## src/rtl/io_pkg.sv

```systemverilog
// Shared definitions for the IN/OUT port handshake sequencer and the control unit.
package io_pkg;

    typedef enum logic [1:0] {
        StIdle   = 2'd0,
        StRdWait = 2'd1,
        StWrWait = 2'd2,
        StDone   = 2'd3
    } io_state_e;

    // A timed-out read returns every bit of in_data set to this value.
    localparam logic TIMEOUT_RD_FILL = 1'b1;

    localparam logic [3:0] OP_IN  = 4'b1110;
    localparam logic [3:0] OP_OUT = 4'b1111;

    function automatic int unsigned cnt_width(input int unsigned limit);
        return (limit < 2) ? 1 : $clog2(limit + 1);
    endfunction

endpackage

```

## src/rtl/io_timeout_cnt.sv

```systemverilog
// Loadable saturating wait counter; expired flags the last permitted cycle.
module io_timeout_cnt #(
    parameter int unsigned WIDTH = 8,
    parameter int unsigned LIMIT = 255
) (
    input  logic             clk,
    input  logic             rst_n,
    input  logic             clr,
    input  logic             load,
    input  logic [WIDTH-1:0] load_val,
    input  logic             en,
    output logic             expired
);

    localparam logic [WIDTH-1:0] LAST = (LIMIT == 0) ? '0 : WIDTH'(LIMIT - 1);

    logic [WIDTH-1:0] cnt_q;

    always_ff @(posedge clk or negedge rst_n) begin
        if (!rst_n) begin
            cnt_q <= '0;
        end else if (clr) begin
            cnt_q <= '0;
        end else if (load) begin
            cnt_q <= load_val;
        end else if (en && (cnt_q != '1)) begin
            cnt_q <= cnt_q + 1'b1;
        end
    end

    // LIMIT of zero disables expiry entirely.
    assign expired = (LIMIT != 0) && (cnt_q == LAST);

endmodule

```

## src/rtl/io_port_ctrl.sv

```systemverilog
// Sequences IN/OUT handshakes to external devices, stalling the control unit until done.
module io_port_ctrl
    import io_pkg::*;
#(
    parameter int unsigned DATA_W  = 16,
    parameter int unsigned PORT_W  = 3,
    parameter int unsigned TIMEOUT = 255
) (
    input  logic                        clk,
    input  logic                        rst_n,
    input  logic                        in_req,
    input  logic                        out_req,
    input  logic [PORT_W-1:0]           port_sel,
    input  logic [DATA_W-1:0]           out_data,
    output logic [DATA_W-1:0]           in_data,
    output logic                        busy,
    output logic                        done,
    output logic                        timeout_err,
    output logic                        proto_err,
    input  logic                        err_clr,
    output logic [2**PORT_W-1:0]        dev_rd_req,
    input  logic [2**PORT_W-1:0]        dev_rd_valid,
    input  logic [2**PORT_W*DATA_W-1:0] dev_rd_data,
    output logic [2**PORT_W-1:0]        dev_wr_req,
    output logic [DATA_W-1:0]           dev_wr_data,
    input  logic [2**PORT_W-1:0]        dev_wr_ack
);

    localparam int unsigned NPORTS = 2**PORT_W;
    localparam int unsigned CNT_W  = cnt_width(TIMEOUT);

    io_state_e           state_q, state_d;
    logic [PORT_W-1:0]   port_q, port_d;
    logic [DATA_W-1:0]   in_data_q, in_data_d;
    logic [DATA_W-1:0]   wr_data_q, wr_data_d;
    logic                timeout_err_q, proto_err_q;
    logic                cnt_clr, cnt_en, cnt_expired;
    logic                timeout_set, proto_set;
    logic [NPORTS-1:0]   port_onehot;

    io_timeout_cnt #(
        .WIDTH (CNT_W),
        .LIMIT (TIMEOUT)
    ) u_timeout_cnt (
        .clk      (clk),
        .rst_n    (rst_n),
        .clr      (cnt_clr),
        .load     (1'b0),
        .load_val ({CNT_W{1'b0}}),
        .en       (cnt_en),
        .expired  (cnt_expired)
    );

    always_comb begin
        state_d     = state_q;
        port_d      = port_q;
        in_data_d   = in_data_q;
        wr_data_d   = wr_data_q;
        cnt_clr     = 1'b0;
        cnt_en      = 1'b0;
        timeout_set = 1'b0;
        proto_set   = 1'b0;

        unique case (state_q)
            StIdle: begin
                if (in_req) begin
                    // A colliding write is dropped; only the flag records it.
                    port_d    = port_sel;
                    state_d   = StRdWait;
                    cnt_clr   = 1'b1;
                    proto_set = out_req;
                end else if (out_req) begin
                    port_d    = port_sel;
                    wr_data_d = out_data;
                    state_d   = StWrWait;
                    cnt_clr   = 1'b1;
                end
            end
            StRdWait: begin
                if (dev_rd_valid[port_q]) begin
                    in_data_d = dev_rd_data[port_q*DATA_W +: DATA_W];
                    state_d   = StDone;
                end else if (cnt_expired) begin
                    in_data_d   = {DATA_W{TIMEOUT_RD_FILL}};
                    timeout_set = 1'b1;
                    state_d     = StDone;
                end else begin
                    cnt_en = 1'b1;
                end
            end
            StWrWait: begin
                if (dev_wr_ack[port_q]) begin
                    state_d = StDone;
                end else if (cnt_expired) begin
                    timeout_set = 1'b1;
                    state_d     = StDone;
                end else begin
                    cnt_en = 1'b1;
                end
            end
            StDone: begin
                state_d = StIdle;
            end
            default: begin
                state_d = StIdle;
            end
        endcase
    end

    always_ff @(posedge clk or negedge rst_n) begin
        if (!rst_n) begin
            state_q       <= StIdle;
            port_q        <= '0;
            in_data_q     <= '0;
            wr_data_q     <= '0;
            timeout_err_q <= 1'b0;
            proto_err_q   <= 1'b0;
        end else begin
            state_q   <= state_d;
            port_q    <= port_d;
            in_data_q <= in_data_d;
            wr_data_q <= wr_data_d;
            // Setting takes priority over a same-cycle clear.
            if (timeout_set) begin
                timeout_err_q <= 1'b1;
            end else if (err_clr) begin
                timeout_err_q <= 1'b0;
            end
            if (proto_set) begin
                proto_err_q <= 1'b1;
            end else if (err_clr) begin
                proto_err_q <= 1'b0;
            end
        end
    end

    assign port_onehot = {{(NPORTS-1){1'b0}}, 1'b1} << port_q;

    assign dev_rd_req  = (state_q == StRdWait) ? port_onehot : '0;
    assign dev_wr_req  = (state_q == StWrWait) ? port_onehot : '0;
    assign dev_wr_data = wr_data_q;
    assign in_data     = in_data_q;
    assign done        = (state_q == StDone);
    assign busy        = (state_q != StIdle) | in_req | out_req;
    assign timeout_err = timeout_err_q;
    assign proto_err   = proto_err_q;

endmodule
```

## config.mk

```make
export PLATFORM = asap7
export DESIGN_NAME = io_port_ctrl
export DESIGN_NICKNAME = d
export VERILOG_FILES = /design/src/rtl/io_pkg.sv /design/src/rtl/io_timeout_cnt.sv /design/src/rtl/io_port_ctrl.sv
export SDC_FILE = /design/constraint.sdc
export NUM_CORES = 1
export LEC_CHECK = 0
export ABC_CLOCK_PERIOD_IN_PS = 330
export BUFFER_PORTS_ARGS = -buffer_cell BUFx2_ASAP7_75t_R
export CAP_MARGIN = 20
export CORE_MARGIN = 0.75
export CORE_UTILIZATION = 48
export CORNER = TC
export CTS_CLUSTER_DIAMETER = 8
export DETAILED_ROUTE_END_ITERATION = 8
export HOLD_SLACK_MARGIN = 8.0
export MAX_ROUTING_LAYER = M5
export PLACE_DENSITY = 0.85
export SLEW_MARGIN = 5
export SYNTH_ARGS = -nofsm -noshare
export SYNTH_HDL_FRONTEND = slang
export SYNTH_SLANG_ARGS = --single-unit
```

## constraint.sdc

```tcl
# times in ps, capacitances in fF
create_clock -name clk -period 330 [get_ports clk]
set_clock_uncertainty 5 [all_clocks]
set_input_delay 49.5 -clock clk [delete_from_list [all_inputs] [get_ports clk]]
set_output_delay 49.5 -clock clk [all_outputs]
set_load 2 [all_outputs]
```

# Word-level counts from Yosys, hierarchy flattened
# Cells that the tools add are included.
# word_totals
reg_bits	47
elab_cells	65
# classes
n_addsub	1
magnitude_cmp	1
eq_ne	6
shift	2
n_mux	34
n_bitwise	3
reduce_logical	11
# op_table
cell	n
$shiftx 128x8->16	1
$mux 16	2
$mux 8	4
$mux 1	16
$reduce_bool 2->1	6
$mux 2	5
$add 8x1->8 const B	1
$eq 8x8->1 const B	1
$ne 8x8->1 const B	1
$pmux 2 s4	1
$shl 1x3->8 const A	1
$bmux 1 s3	2
$mux 3	2
$eq 2x2->1 const B	2
$lt 3x4->1 const B	1
$pmux 1 s2	2
$reduce_and 2->1	2
$ne 3x3->1 const B	1
$reduce_and 3->1	1
$eq 2x1->1 const B	1
$logic_not 2->1	1
$or 1x1->1	2
$logic_and 1x1->1	1
$not 1->1	1

# Logic depth before layout (Yosys ltp)
# Gate-level depths: netlist of run 1.
# depth
ltp_word	7
ltp_mapped	10
mapped_depth_nobuf	7

# By module
# A second synthesis of run 1 with hierarchy kept.
# hier_totals
hier_cells	520
hier_area_um2	60.667
# modules_own_cells
mod	instances	cells_per_inst	area_each_um2	seq_area_each_um2
io_port_ctrl	1	454	52.021	14.784
io_timeout_cnt	1	66	8.646	3.033

# Least setup slack after synthesis of run 1
# OpenSTA, ideal clock, no wires.
# synth_path
path_type	register -> register
start	register u_timeout_cnt.cnt_q[1]
end	register u_timeout_cnt.cnt_q[6]
arrival_time_ps	279.1
required_time_ps	301.8
path_slack_ps	22.7
stages_incl_launch_ff	9
period_less_slack_ps	307.3
path_cell_list	DFFASRHQNx1 OR3x1 OR5x1 AND3x1 OA21x2 AO21x1 BUFx6f AO21x1 OAI21x1
# synth_between
elab_chain_len	6
# synth_rtl
item	line	source
start, declared	io_timeout_cnt.sv:17	logic [WIDTH-1:0] cnt_q;
start signal, assigned	io_timeout_cnt.sv:25	cnt_q <= load_val;
start signal, assigned	io_timeout_cnt.sv:27	cnt_q <= cnt_q + 1'b1;
$eq 8x8->1	io_timeout_cnt.sv:32	assign expired = (LIMIT != 0) && (cnt_q == LAST);
$mux 1	io_port_ctrl.sv:83, io_port_ctrl.sv:94	
$mux 1 (on tied branches)	io_port_ctrl.sv:92, io_port_ctrl.sv:80	
$pmux 1 s2	io_port_ctrl.sv:64	unique case (state_q)
$logic_and 1x1->1	io_timeout_cnt.sv:26	end else if (en && (cnt_q != '1)) begin
$reduce_bool 2->1 (no source line)	-	
# Parallel ways exist; a longest one is shown, timed or not. The select of a mux whose other input is x is not followed.
# A chain may end at the register's enable or synchronous reset.

# Final worst setup path of run 1
# layout_path
start	register port_q[0]
end	output dev_rd_req[4]
# layout_between
elab_chain_len	2
# layout_rtl
item	line	source
start, declared	io_port_ctrl.sv:33	logic [PORT_W-1:0] port_q, port_d;
start signal, assigned	io_port_ctrl.sv:120	port_q <= port_d;
$shl 1x3->8	io_port_ctrl.sv:137	assign port_onehot = {{(NPORTS-1){1'b0}}, 1'b1} << port_q;
$mux 8	io_port_ctrl.sv:139	assign dev_rd_req = (state_q == StRdWait) ? port_onehot : '0;
end, declared	io_port_ctrl.sv:21	output logic [2**PORT_W-1:0] dev_rd_req,
# Every way passes these cells.

==> summary.md, run 1 <==
| Metric | Value |
|---|---|
| Outcome | `finished, final reports clean` |
| Switching share of total power | `42.7%` |
| Area of the mapped netlist | `53.4 sq um` |
| Critical Path AT | `269 ps` |
| Crit Path Class | `flop to output pin` |
| Root Buffer | `BUFx2` |
| Power Total | `1.45 mW` |
| CP endpoint kind | `output pin` |
| Yosys top cell area share | `33.3%` |
| # H-tree levels | `2` |
| Data required, critical path | `276 ps` |
| Pre-Repair DR Iteration Count | `4` |
| Netlist cell types | `35` |
| Syn avg cell area | `0.123 sq um` |
| Max VDD drop | `7.80 mV` |
| Final GP Congestion | `0.616` |
| Post-place setup slack | `-17.3 ps` |
| Nets | `902` |
| Worst-Skew Late Latency | `59 ps` |
| M4 WL | `212 um` |
| Fin crit share | `98.0%` |
| Overflow after GRT | `0` |
| Setup TNS | `0 ps` |
| Gate Count Post-Synth | `435` |
| Post-DP Area | `72.4 sq um` |
| Max FO, Critical Path | `23` |
| Slew margin rel. | `34.8%` |
| Dpl cells | `764` |
| Post-Route WL | `1520 um` |
| Crit path launch | `port_q[0]` |
| M2 wire length | `526 um` |
| Drt wl/cell | `1.87 um` |
| GRT Util Overall | `15.9%` |
| FMAX | `3090 MHz` |
| Area of the multi-input gates | `30.2 sq um` |
| Cell Int Power | `0.830 mW` |
| Row count | `38` |
| Post-route ant nets | `0` |
| Net switching power figure | `0.618 mW` |
| Reg2reg start | `port_q[1]` |
| Logic pwr share | `71.5%` |
| Worst setup SP type | `flop` |
| Worst min path class | `input pin to flop` |
| RSZ-0062 raised after global routing | `no` |
| CP max stage delay | `81 ps` |
| Clock slew at reported path FFs | `46 ps` |
| DRT iter0 DRCs | `159` |
| Diodes inserted | `0` |
| CTS Sinks | `47` |
| Layout area overhead | `45.0%` |
| I/O pins | `220` |
| Fin. max-slew vios | `0` |
| Largest cells by area after synthesis | `DFFASRHQNx1 33%, AO21x1 12%, AND2x2 8.2%, AO222x2 5.9%, INVx1 4.9%` |
| PwrDens | `18700 mW/mm^2` |
| Via count of the routed design | `5319` |
| Slowest-stage cell, CP | `DFFASRHQNx1` |
| Min Tclk post-route | `323 ps` |
| P_leak | `60.3 nW` |
| Vias in the first global route | `5274` |
| Global-route wire length before repair | `2360 um` |
| CTS tree | `done` |
| Die height | `12.1 um` |
| Yosys reg bits | `47` |
| Setup Viol. Count Final | `0` |
| Tightest Pin Transition | `209 ps` |
| Final cell count without fillers | `811` |
| Register area share after synthesis | `33.3%` |
| Cell mode on critical path | `BUFx6f` |
| Critical path cell sequence | `BUFx6f, AND2x6, BUFx6f, AND3x1, BUFx2` |
| Layout cell share with drive strength beyond 1 | `54.7%` |
| Die area | `145 sq um` |
| Max_cap viols | `0` |
| Total CTS buffers | `5` |
| Hold Vio Cnt, Final | `0` |
| Die Width | `12.1 um` |
| Reg area | `17.8 sq um` |
| Initial core utilization | `49.5%` |
| Clk network pwr share | `5.9%` |
| Hold wc startpoint | `out_data[7]` |
| # fillers | `572` |
| Area leader, netlist | `DFFASRHQNx1` |
| M3 wire length | `705 um` |
| Synthesis Warnings | `1` |
| Input/output buffers | `219` |
| Largest net degree at the start of global routing | `48` |
| DP Wirelength | `1220 um` |
| Setup ws final | `6.55 ps` |
| Final design utilization | `71.7%` |
| DRC viols | `0` |
| Seq pwr share | `22.6%` |
| Post-route cell area | `77.5 sq um` |
| Vias per cell | `6.56` |
| Hold slack | `15.8 ps` |
| Max Root-Sink Buffers | `2` |
| Core area | `108 sq um` |
[sequential cells by signal (all words and copies together) (netlist names)]
signal	count
u_timeout_cnt.cnt_q	8
timeout_err	1
dev_wr_data	16
in_data	16
state_q	2
port_q	3
proto_err	1
[area by class of cell]
type / count / share of cell area (%)
clock buffers: 6 / 0.696
well taps: 76 / 2.86
flip-flops and latches: 47 / 23.0
clock inverters: 2 / 0.245
tie cells: 47 / 2.65
multi-input cells: 292 / 39.0
repair buffers: 278 / 27.9
inverters: 63 / 3.67
[power by group through the flow]
stage / Combinational [mW] / Clock (mW) / Sequential, mW
after floorplan: 0.776 / 0 / 0.323
after global routing: 1.08 / 0.0908 / 0.333
after global placement: 0.911 / 0 / 0.337
after detailed placement: 0.923 / 0 / 0.339
after CTS: 0.980 / 0.0864 / 0.327
final: 1.04 / 0.0855 / 0.328
[worst paths after layout]
check / end / slack [ps] / cells after the start
max in group asynchronous: dev_wr_data[1] / 252 / 1
min in group asynchronous: u_timeout_cnt.cnt_q[2] / 16 / 1
min reg2reg: in_data[6] / 50 / 1
max: dev_rd_req[4] / 7 / 5
max reg2reg: u_timeout_cnt.cnt_q[1] / 8 / 9
min: dev_wr_data[7] / 16 / 3
[per-layer routing]
metal | vias to the layer above | global-route usage (%) | part of all wire (%)
M4 | 90 | 5.14 | 14
M3 | 479 | 24.2 | 46
M6 | 0 | - | 0
M1 | 2057 | - | -
M2 | 2693 | 26.6 | 35
M5 | 0 | 3.71 | 4.8
M7 | - | - | 0
[Yosys cell counts]
| cell type | count |
|---|---|
| AO221x1 | 8 |
| NOR2x2 | 1 |
| NOR2x1 | 24 |
| AO21x2 | 1 |
| INVx2 | 1 |
| AO32x1 | 3 |
| BUFx4f | 1 |
| OR3x1 | 5 |
| DFFASRHQNx1 | 47 |
| INVx1 | 60 |
| OAI21x1 | 10 |
| OAI22x1 | 1 |
| OA22x2 | 1 |
| BUFx2 | 25 |
| AOI22x1 | 7 |
| INVx4 | 1 |
| NAND2x1 | 19 |
| BUFx12f | 1 |
| OR4x1 | 1 |
| TIEHIx1 | 1 |
| OR2x2 | 11 |
| OA21x2 | 5 |
| OR3x2 | 1 |
| AND3x1 | 11 |
| OR5x1 | 1 |
| AND2x2 | 50 |
| BUFx6f | 5 |
| AO21x1 | 74 |
| AOI21x1 | 15 |
| AO22x1 | 1 |
| INVx3 | 1 |
| AND4x1 | 3 |
| BUFx3 | 1 |
| OA211x2 | 20 |
| AO222x2 | 18 |
[cells by family (layout without fill, tap and decap cells)]
family | Yosys count | count (layout) | share of synthesized area (%)
compound gates | 164 | 164 | 34.5
buf+inv | 96 | 349 | 11.0
flops | 47 | 47 | 33.3
other cells | 1 | 47 | 0.0819
simple gates | 127 | 128 | 21.1
[cell usage in the layout (no fill, tap or decap), types with 15 or more instances in the layout]
cell type,instances
BUFx2,239
AO21x1,72
INVx1,60
AND2x2,47
DFFASRHQNx1,47
TIEHIx1,47
BUFx3,34
NOR2x1,23
OA211x2,20
NAND2x1,19
AO222x2,18
AOI21x1,15
[what timing repair did]
action,CTS,global route
setup buffers,10,10
pin swaps,2,4
resized for setup,14,14
gates cloned,0,2
hold buffers,18,0
endpoints found under the hold margin,19,0
endpoints found under the setup margin,27,31
[critical path: cells and delay by family, from the launching register on]
kind	cells	cell delay [ps]
DFF	1	81
buffers and inverters	3	71
and+or+nand+nor	2	56
Note: power is estimated with default switching activity, not from simulation.
==> run 2: changes to the inputs <==
--- a/config.mk
+++ b/config.mk
@@ -9,13 +9,13 @@
 export BUFFER_PORTS_ARGS = -buffer_cell BUFx2_ASAP7_75t_R
 export CAP_MARGIN = 20
 export CORE_MARGIN = 0.75
-export CORE_UTILIZATION = 48
+export CORE_UTILIZATION = 40
 export CORNER = TC
 export CTS_CLUSTER_DIAMETER = 8
 export DETAILED_ROUTE_END_ITERATION = 8
 export HOLD_SLACK_MARGIN = 8.0
 export MAX_ROUTING_LAYER = M5
-export PLACE_DENSITY = 0.85
+export PLACE_DENSITY = 0.74
 export SLEW_MARGIN = 5
 export SYNTH_ARGS = -nofsm -noshare
 export SYNTH_HDL_FRONTEND = slang
==> summary.md, run 2 (same netlist as run 1, synthesis figures left out) <==
| Metric | Value |
|---|---|
| Outcome | `finished, final reports clean` |
| Cell mode on critical path | `OA21x2` |
| Overflow after GRT | `0 (unchanged)` |
| Die area | `171 sq um (+17%)` |
| FMAX | `3050 MHz (-1.2%)` |
| PwrDens | `18700 mW/mm^2 (about the same)` |
| Commonest non-fill, non-tap cell in the layout | `BUFx2` |
| Global-route wire length before repair | `2370 um (+0.81%)` |
| Fin crit share | `99.2% (+1.2 points)` |
| Layout area overhead | `43.8%` |
| Initial core utilization | `41.0% (-8.5 points)` |
| CP max stage delay | `77 ps (-4 ps)` |
| Setup Viol. Count Final | `0 (unchanged)` |
| # H-tree levels | `2 (unchanged)` |
| Diodes inserted | `0 (unchanged)` |
| Die Width | `13.1 um (+8.4%)` |
| M4 WL | `187 um (-12%)` |
| Total CTS buffers | `5 (unchanged)` |
| Row count | `42 (+11%)` |
| Final design utilization | `58.9% (-13 points)` |
| Post-route ant nets | `0 (unchanged)` |
| Worst-Skew Late Latency | `59 ps (about the same)` |
| Post-place setup slack | `8.89 ps (+26.2 ps)` |
| DP Wirelength | `1240 um (+2.0%)` |
| Worst min path class | `input pin to flop` |
| Worst setup SP type | `flop` |
| Fin. max-slew vios | `0 (unchanged)` |
| CTS tree | `done` |
| Commonest non-fill, non-tap cells in the layout | `235 x BUFx2, 72 x AO21x1, 60 x INVx1` |
| Pre-Repair DR Iteration Count | `4 (unchanged)` |
| Core area | `130 sq um (+21%)` |
| Input/output buffers | `219 (unchanged)` |
| Layout cell share with drive strength beyond 1 | `54.0% (-0.70 points)` |
| DRT iter0 DRCs | `65 (-59%)` |
| Drt wl/cell | `1.90 um (+1.6%)` |
| Root Buffer | `BUFx4` |
| Slew margin rel. | `29.8% (-5.0 points)` |
| Post-DP Area | `72.8 sq um (+0.52%)` |
| Hold Vio Cnt, Final | `0 (unchanged)` |
| Post-route cell area | `76.9 sq um (-0.79%)` |
| Final GP Congestion | `0.647 (+5.0%)` |
| Tightest Pin Transition | `225 ps (+16.1 ps)` |
| Clock slew at reported path FFs | `29 ps (-17 ps)` |
| CTS Sinks | `47 (unchanged)` |
| Via count of the routed design | `5242 (-1.4%)` |
| Nets | `893 (-1.0%)` |
| DRC viols | `0 (unchanged)` |
| Max FO, Critical Path | `8 (-65%)` |
| Critical path cell sequence | `BUFx6f, BUFx3, OR2x2, OAI21x1, AO32x1, OA21x2, AO21x2, AND3x1, OA21x2` |
| M2 wire length | `578 um (+9.9%)` |
| I/O pins | `220 (unchanged)` |
| Slowest-stage cell, CP | `DFFASRHQNx1` |
| Max_cap viols | `0 (unchanged)` |
| Max VDD drop | `4.24 mV (-46%)` |
| CP endpoint kind | `flop` |
| Crit Path Class | `flop to flop` |
| Data required, critical path | `367 ps (+91 ps)` |
| M3 wire length | `712 um (+0.99%)` |
| Min Tclk post-route | `327 ps (+4.00 ps)` |
| Setup TNS | `0 ps (unchanged)` |
| Die height | `13.1 um (+8.4%)` |
| Vias in the first global route | `5218 (-1.1%)` |
| Vias per cell | `6.47 (-1.3%)` |
| GRT Util Overall | `14.3% (-1.6 points)` |
| Critical Path AT | `364 ps (+95 ps)` |
| Largest net degree at the start of global routing | `48 (unchanged)` |
| Post-Route WL | `1540 um (+1.4%)` |
| Max Root-Sink Buffers | `2 (unchanged)` |
| Setup ws final | `2.56 ps (-4.00 ps)` |
| P_leak | `59.0 nW (-2.2%)` |
run 2: critical path: cells and delay by family (launching register included):
kind | cells | cell delay [ps]
AOI/OAI and AO/OA | 5 | 124
buffers and inverters | 2 | 50
DFF | 1 | 77
and+or+nand+nor | 2 | 52
run 2: what timing repair did:
| action | 4_1_cts | 5_1_grt |
|---|---|---|
| hold endpoints to repair | 16 | 0 |
| pin swaps | 1 | 4 |
| setup buffers | 6 | 9 |
| hold buffers | 16 | 0 |
| endpoints found under the setup margin | 15 | 20 |
| resized for setup | 9 | 3 |
| cloned | 1 | 1 |
run 2: worst paths after layout:
check | startpoint | cells after the start | slack [ps] | end
max in group asynchronous | rst_n | 1 | 249 | u_timeout_cnt.cnt_q[1]
worst min-delay path | err_clr | 3 | 9 | proto_err
worst max register to register | port_q[1] | 9 | 3 | u_timeout_cnt.cnt_q[1]
worst max-delay path | port_q[1] | 9 | 3 | u_timeout_cnt.cnt_q[1]
min in group asynchronous | rst_n | 1 | 16 | timeout_err
worst min register to register | in_data[4] | 1 | 51 | in_data[4]
run 2: routing by layer:
layer / vias to the layer above / global-route usage (%) / part of all wire [%]
M1: 2039 / - / -
M2: 2683 / 24.7 / 38
M3: 438 / 21.9 / 46
M4: 82 / 4.17 / 12
M5: 0 / 2.95 / 4.1
M6: 0 / - / 0
M7: - / - / 0
run 2: metrics by stage:
step,total power [mW],std cells,hold WS (ps)
2_1_floorplan,1.10,481,23.3
3_3_place_gp,1.26,771,52.2
3_5_place_dp,1.28,771,52.2
4_1_cts,1.41,801,8.77
5_1_grt,1.49,810,9.00
6_report,1.44,810,8.79
run 2: where the power goes:
group	internal, mW	switching, mW	leakage (nW)	total (mW)
clock	0.0412	0.0575	1.07	0.0986
sequential	0.269	0.0593	8.08	0.328
combinational	0.514	0.496	49.9	1.01
run 2: area by class of cell:
class                      instances  area, sq um
inverter                          63         2.84
clock buffer                       6        0.685
tap                               84         2.45
tie                               47         2.06
fill                             702         53.6
clock inverter                     2        0.190
sequential                        47         17.8
multi-input combinational        292         30.2
timing repair buffer             269         20.6
==> run 3: changes to the inputs <==
==> constraint.sdc (replaced) <==
# times in ps, capacitances in fF
create_clock -name clk -period 330 [get_ports clk]
set_clock_uncertainty 5 [all_clocks]
set_input_delay 49.5 -clock clk [delete_from_list [all_inputs] [get_ports clk]]
set_output_delay 49.5 -clock clk [all_outputs]
set_load 1 [all_outputs]
==> summary.md, run 3 (same netlist as run 1, synthesis figures left out) <==
| Metric | Value |
|---|---|
| Max_cap viols | `0 (unchanged)` |
| Min Tclk post-route | `322 ps (-5.00 ps)` |
| DRC viols | `0 (unchanged)` |
| Max VDD drop | `5.23 mV (+23%)` |
| DP Wirelength | `1230 um (-0.80%)` |
| Global-route wire length before repair | `2350 um (-0.93%)` |
| Critical Path AT | `268 ps (-96 ps)` |
| CP endpoint kind | `output pin` |
| CTS Sinks | `47 (unchanged)` |
| RSZ-0062 raised after global routing | `no` |
| Post-route ant nets | `0 (unchanged)` |
| Max FO, Critical Path | `37 (+29)` |
| # fillers | `717 (+2.1%)` |
| Crit Path Class | `flop to output pin` |
| Setup slack, reg-to-reg | `12 ps (+9 ps)` |
| Slew margin rel. | `34.3% (+4.5 points)` |
| WP buf/inv | `2 (unchanged)` |
| Commonest non-fill, non-tap cell in the layout | `BUFx2` |
| Input/output buffers | `219 (unchanged)` |
| Total CTS buffers | `5 (unchanged)` |
| Slowest-stage cell, CP | `DFFASRHQNx1` |
| Overflow after GRT | `0 (unchanged)` |
| CP max stage delay | `69 ps (-8 ps)` |
| Via count of the routed design | `5083 (-3.0%)` |
| Die area | `171 sq um (unchanged)` |
| Hold EP | `proto_err` |
| Setup Viol. Count Final | `0 (unchanged)` |
| GRT Util Overall | `14.2% (-0.13 points)` |
| Die Width | `13.1 um (unchanged)` |
| Final GP Congestion | `0.645 (-0.32%)` |
| Commonest non-fill, non-tap cells in the layout | `236 x BUFx2, 73 x AO21x1, 60 x INVx1` |
| Vias in the first global route | `5070 (-2.8%)` |
| Largest net degree at the start of global routing | `48 (unchanged)` |
| Vias per cell | `6.39 (-1.2%)` |
| Root Buffer | `BUFx4` |
| Worst setup SP type | `flop` |
| Worst min path class | `input pin to flop` |
| Row count | `42 (unchanged)` |
| Hold Vio Cnt, Final | `0 (unchanged)` |
| Initial core utilization | `41.0% (unchanged)` |
| Worst-Skew Late Latency | `57 ps (-2 ps)` |
| Data required, critical path | `276 ps (-91 ps)` |
| Post-DP Area | `72.6 sq um (-0.36%)` |
| Fin crit share | `97.7% (-1.5 points)` |
| Diodes inserted | `0 (unchanged)` |
| P_leak | `56.9 nW (-3.7%)` |
| Outcome | `finished, final reports clean` |
| Setup TNS | `0 ps (unchanged)` |
| Core area | `130 sq um (unchanged)` |
| CTS tree | `done` |
| Clock slew at reported path FFs | `26 ps (-3 ps)` |
| I/O pins | `220 (unchanged)` |
| Post-route cell area | `75.4 sq um (-1.9%)` |
| Reg2Reg Depth | `8 (-1)` |
| Die height | `13.1 um (unchanged)` |
| Layout cell share with drive strength beyond 1 | `53.0% (-0.97 points)` |
| Tightest Pin Transition | `210 ps (-14.5 ps)` |
| Reg area | `17.8 sq um (unchanged)` |
| Post-Route WL | `1500 um (-2.7%)` |
| Drt wl/cell | `1.88 um (-0.89%)` |
| Max Root-Sink Buffers | `2 (unchanged)` |
| PwrDens | `18100 mW/mm^2 (-3.3%)` |
| Area of the multi-input gates | `30.0 sq um (-0.48%)` |
| # H-tree levels | `2 (unchanged)` |
| Fin. max-slew vios | `0 (unchanged)` |
| Pre-Repair DR Iteration Count | `3 (-1)` |
| Layout area overhead | `41.1%` |
| Nets | `878 (-1.7%)` |
| FMAX | `3100 MHz (+1.6%)` |
| Worst Hold Path Cells | `3 (unchanged)` |
| Worst reg2reg path endpoint | `in_data[3]` |
| Reg2reg start | `port_q[2]` |
| Hold wc startpoint | `err_clr` |
| DRT iter0 DRCs | `102 (+57%)` |
| Critical path cell sequence | `BUFx6f, AND2x6, AND3x1, BUFx2` |
| Largest delay share family, worst path | `simple AND/OR/NAND/NOR gates` |
[run 3: power breakdown]
group	total, mW	internal (mW)	switching [mW]
Clock	0.102	0.0507	0.0513
Combinational	0.931	0.476	0.455
Sequential	0.329	0.269	0.0601
Total	1.36	0.795	0.567
[run 3: worst max-delay path by stage]
stage / depth (start not counted) / slack (ps) / startpoint / to
2_1_floorplan: 8 / 23 / u_timeout_cnt.cnt_q[1] / u_timeout_cnt.cnt_q[6]
3_3_place_gp: 8 / 16 / port_q[1] / u_timeout_cnt.cnt_q[6]
3_5_place_dp: 8 / 11 / port_q[1] / u_timeout_cnt.cnt_q[6]
4_1_cts: 5 / 0.3 / port_q[0] / dev_rd_req[1]
5_1_grt: 4 / 0.6 / port_q[1] / dev_rd_req[0]
6_report: 4 / 8 / port_q[1] / dev_rd_req[0]
[run 3: layer usage]
| layer | vias up | wire [um] | track usage [%] |
|---|---|---|---|
| M2 | 2581 | 547 | 23.8 |
| M5 | 0 | 65 | 3.20 |
| M7 | - | 0 | - |
| M4 | 80 | 193 | 5.17 |
| M6 | 0 | 0 | - |
| M1 | 2008 | - | - |
| M3 | 414 | 692 | 21.2 |
[run 3: repair_timing]
item,CTS,global route
pin swaps,0,1
setup buffers,2,1
hold buffers,16,0
hold endpoints to repair,16,0
gates resized for setup,4,9
setup endpoints to repair,15,15
[run 3: cell type report]
cell class / count / area share, %
well taps: 84 / 3.25
clock buffers: 8 / 1.24
repair buffers: 255 / 25.5
flip-flops and latches: 47 / 23.6
multi-input cells: 291 / 39.8
tie cells: 47 / 2.73
inverters: 63 / 3.79
[run 3: worst register-to-register path: stages (launching register included)]
cell	delay [ps]
DFFASRHQNx1	81
BUFx3	29
BUFx3	18
NOR2x1	13
AO32x1	29
OR3x2	43
AO21x1	38
BUFx6f	29
AOI21x1	17
[run 3: per-stage QoR]
step	instances	util (%)	total power [mW]	hold slack, ps	setup slack, ps
after floorplan	481	-	1.07	23.3	22.7
after global placement	768	55.6	1.22	52.0	16.1
after detailed placement	768	55.6	1.24	52.1	11.3
after CTS	794	57.6	1.35	9.49	0.332
after global routing	795	57.8	1.42	8.87	0.635
final	795	57.8	1.36	10.9	7.55
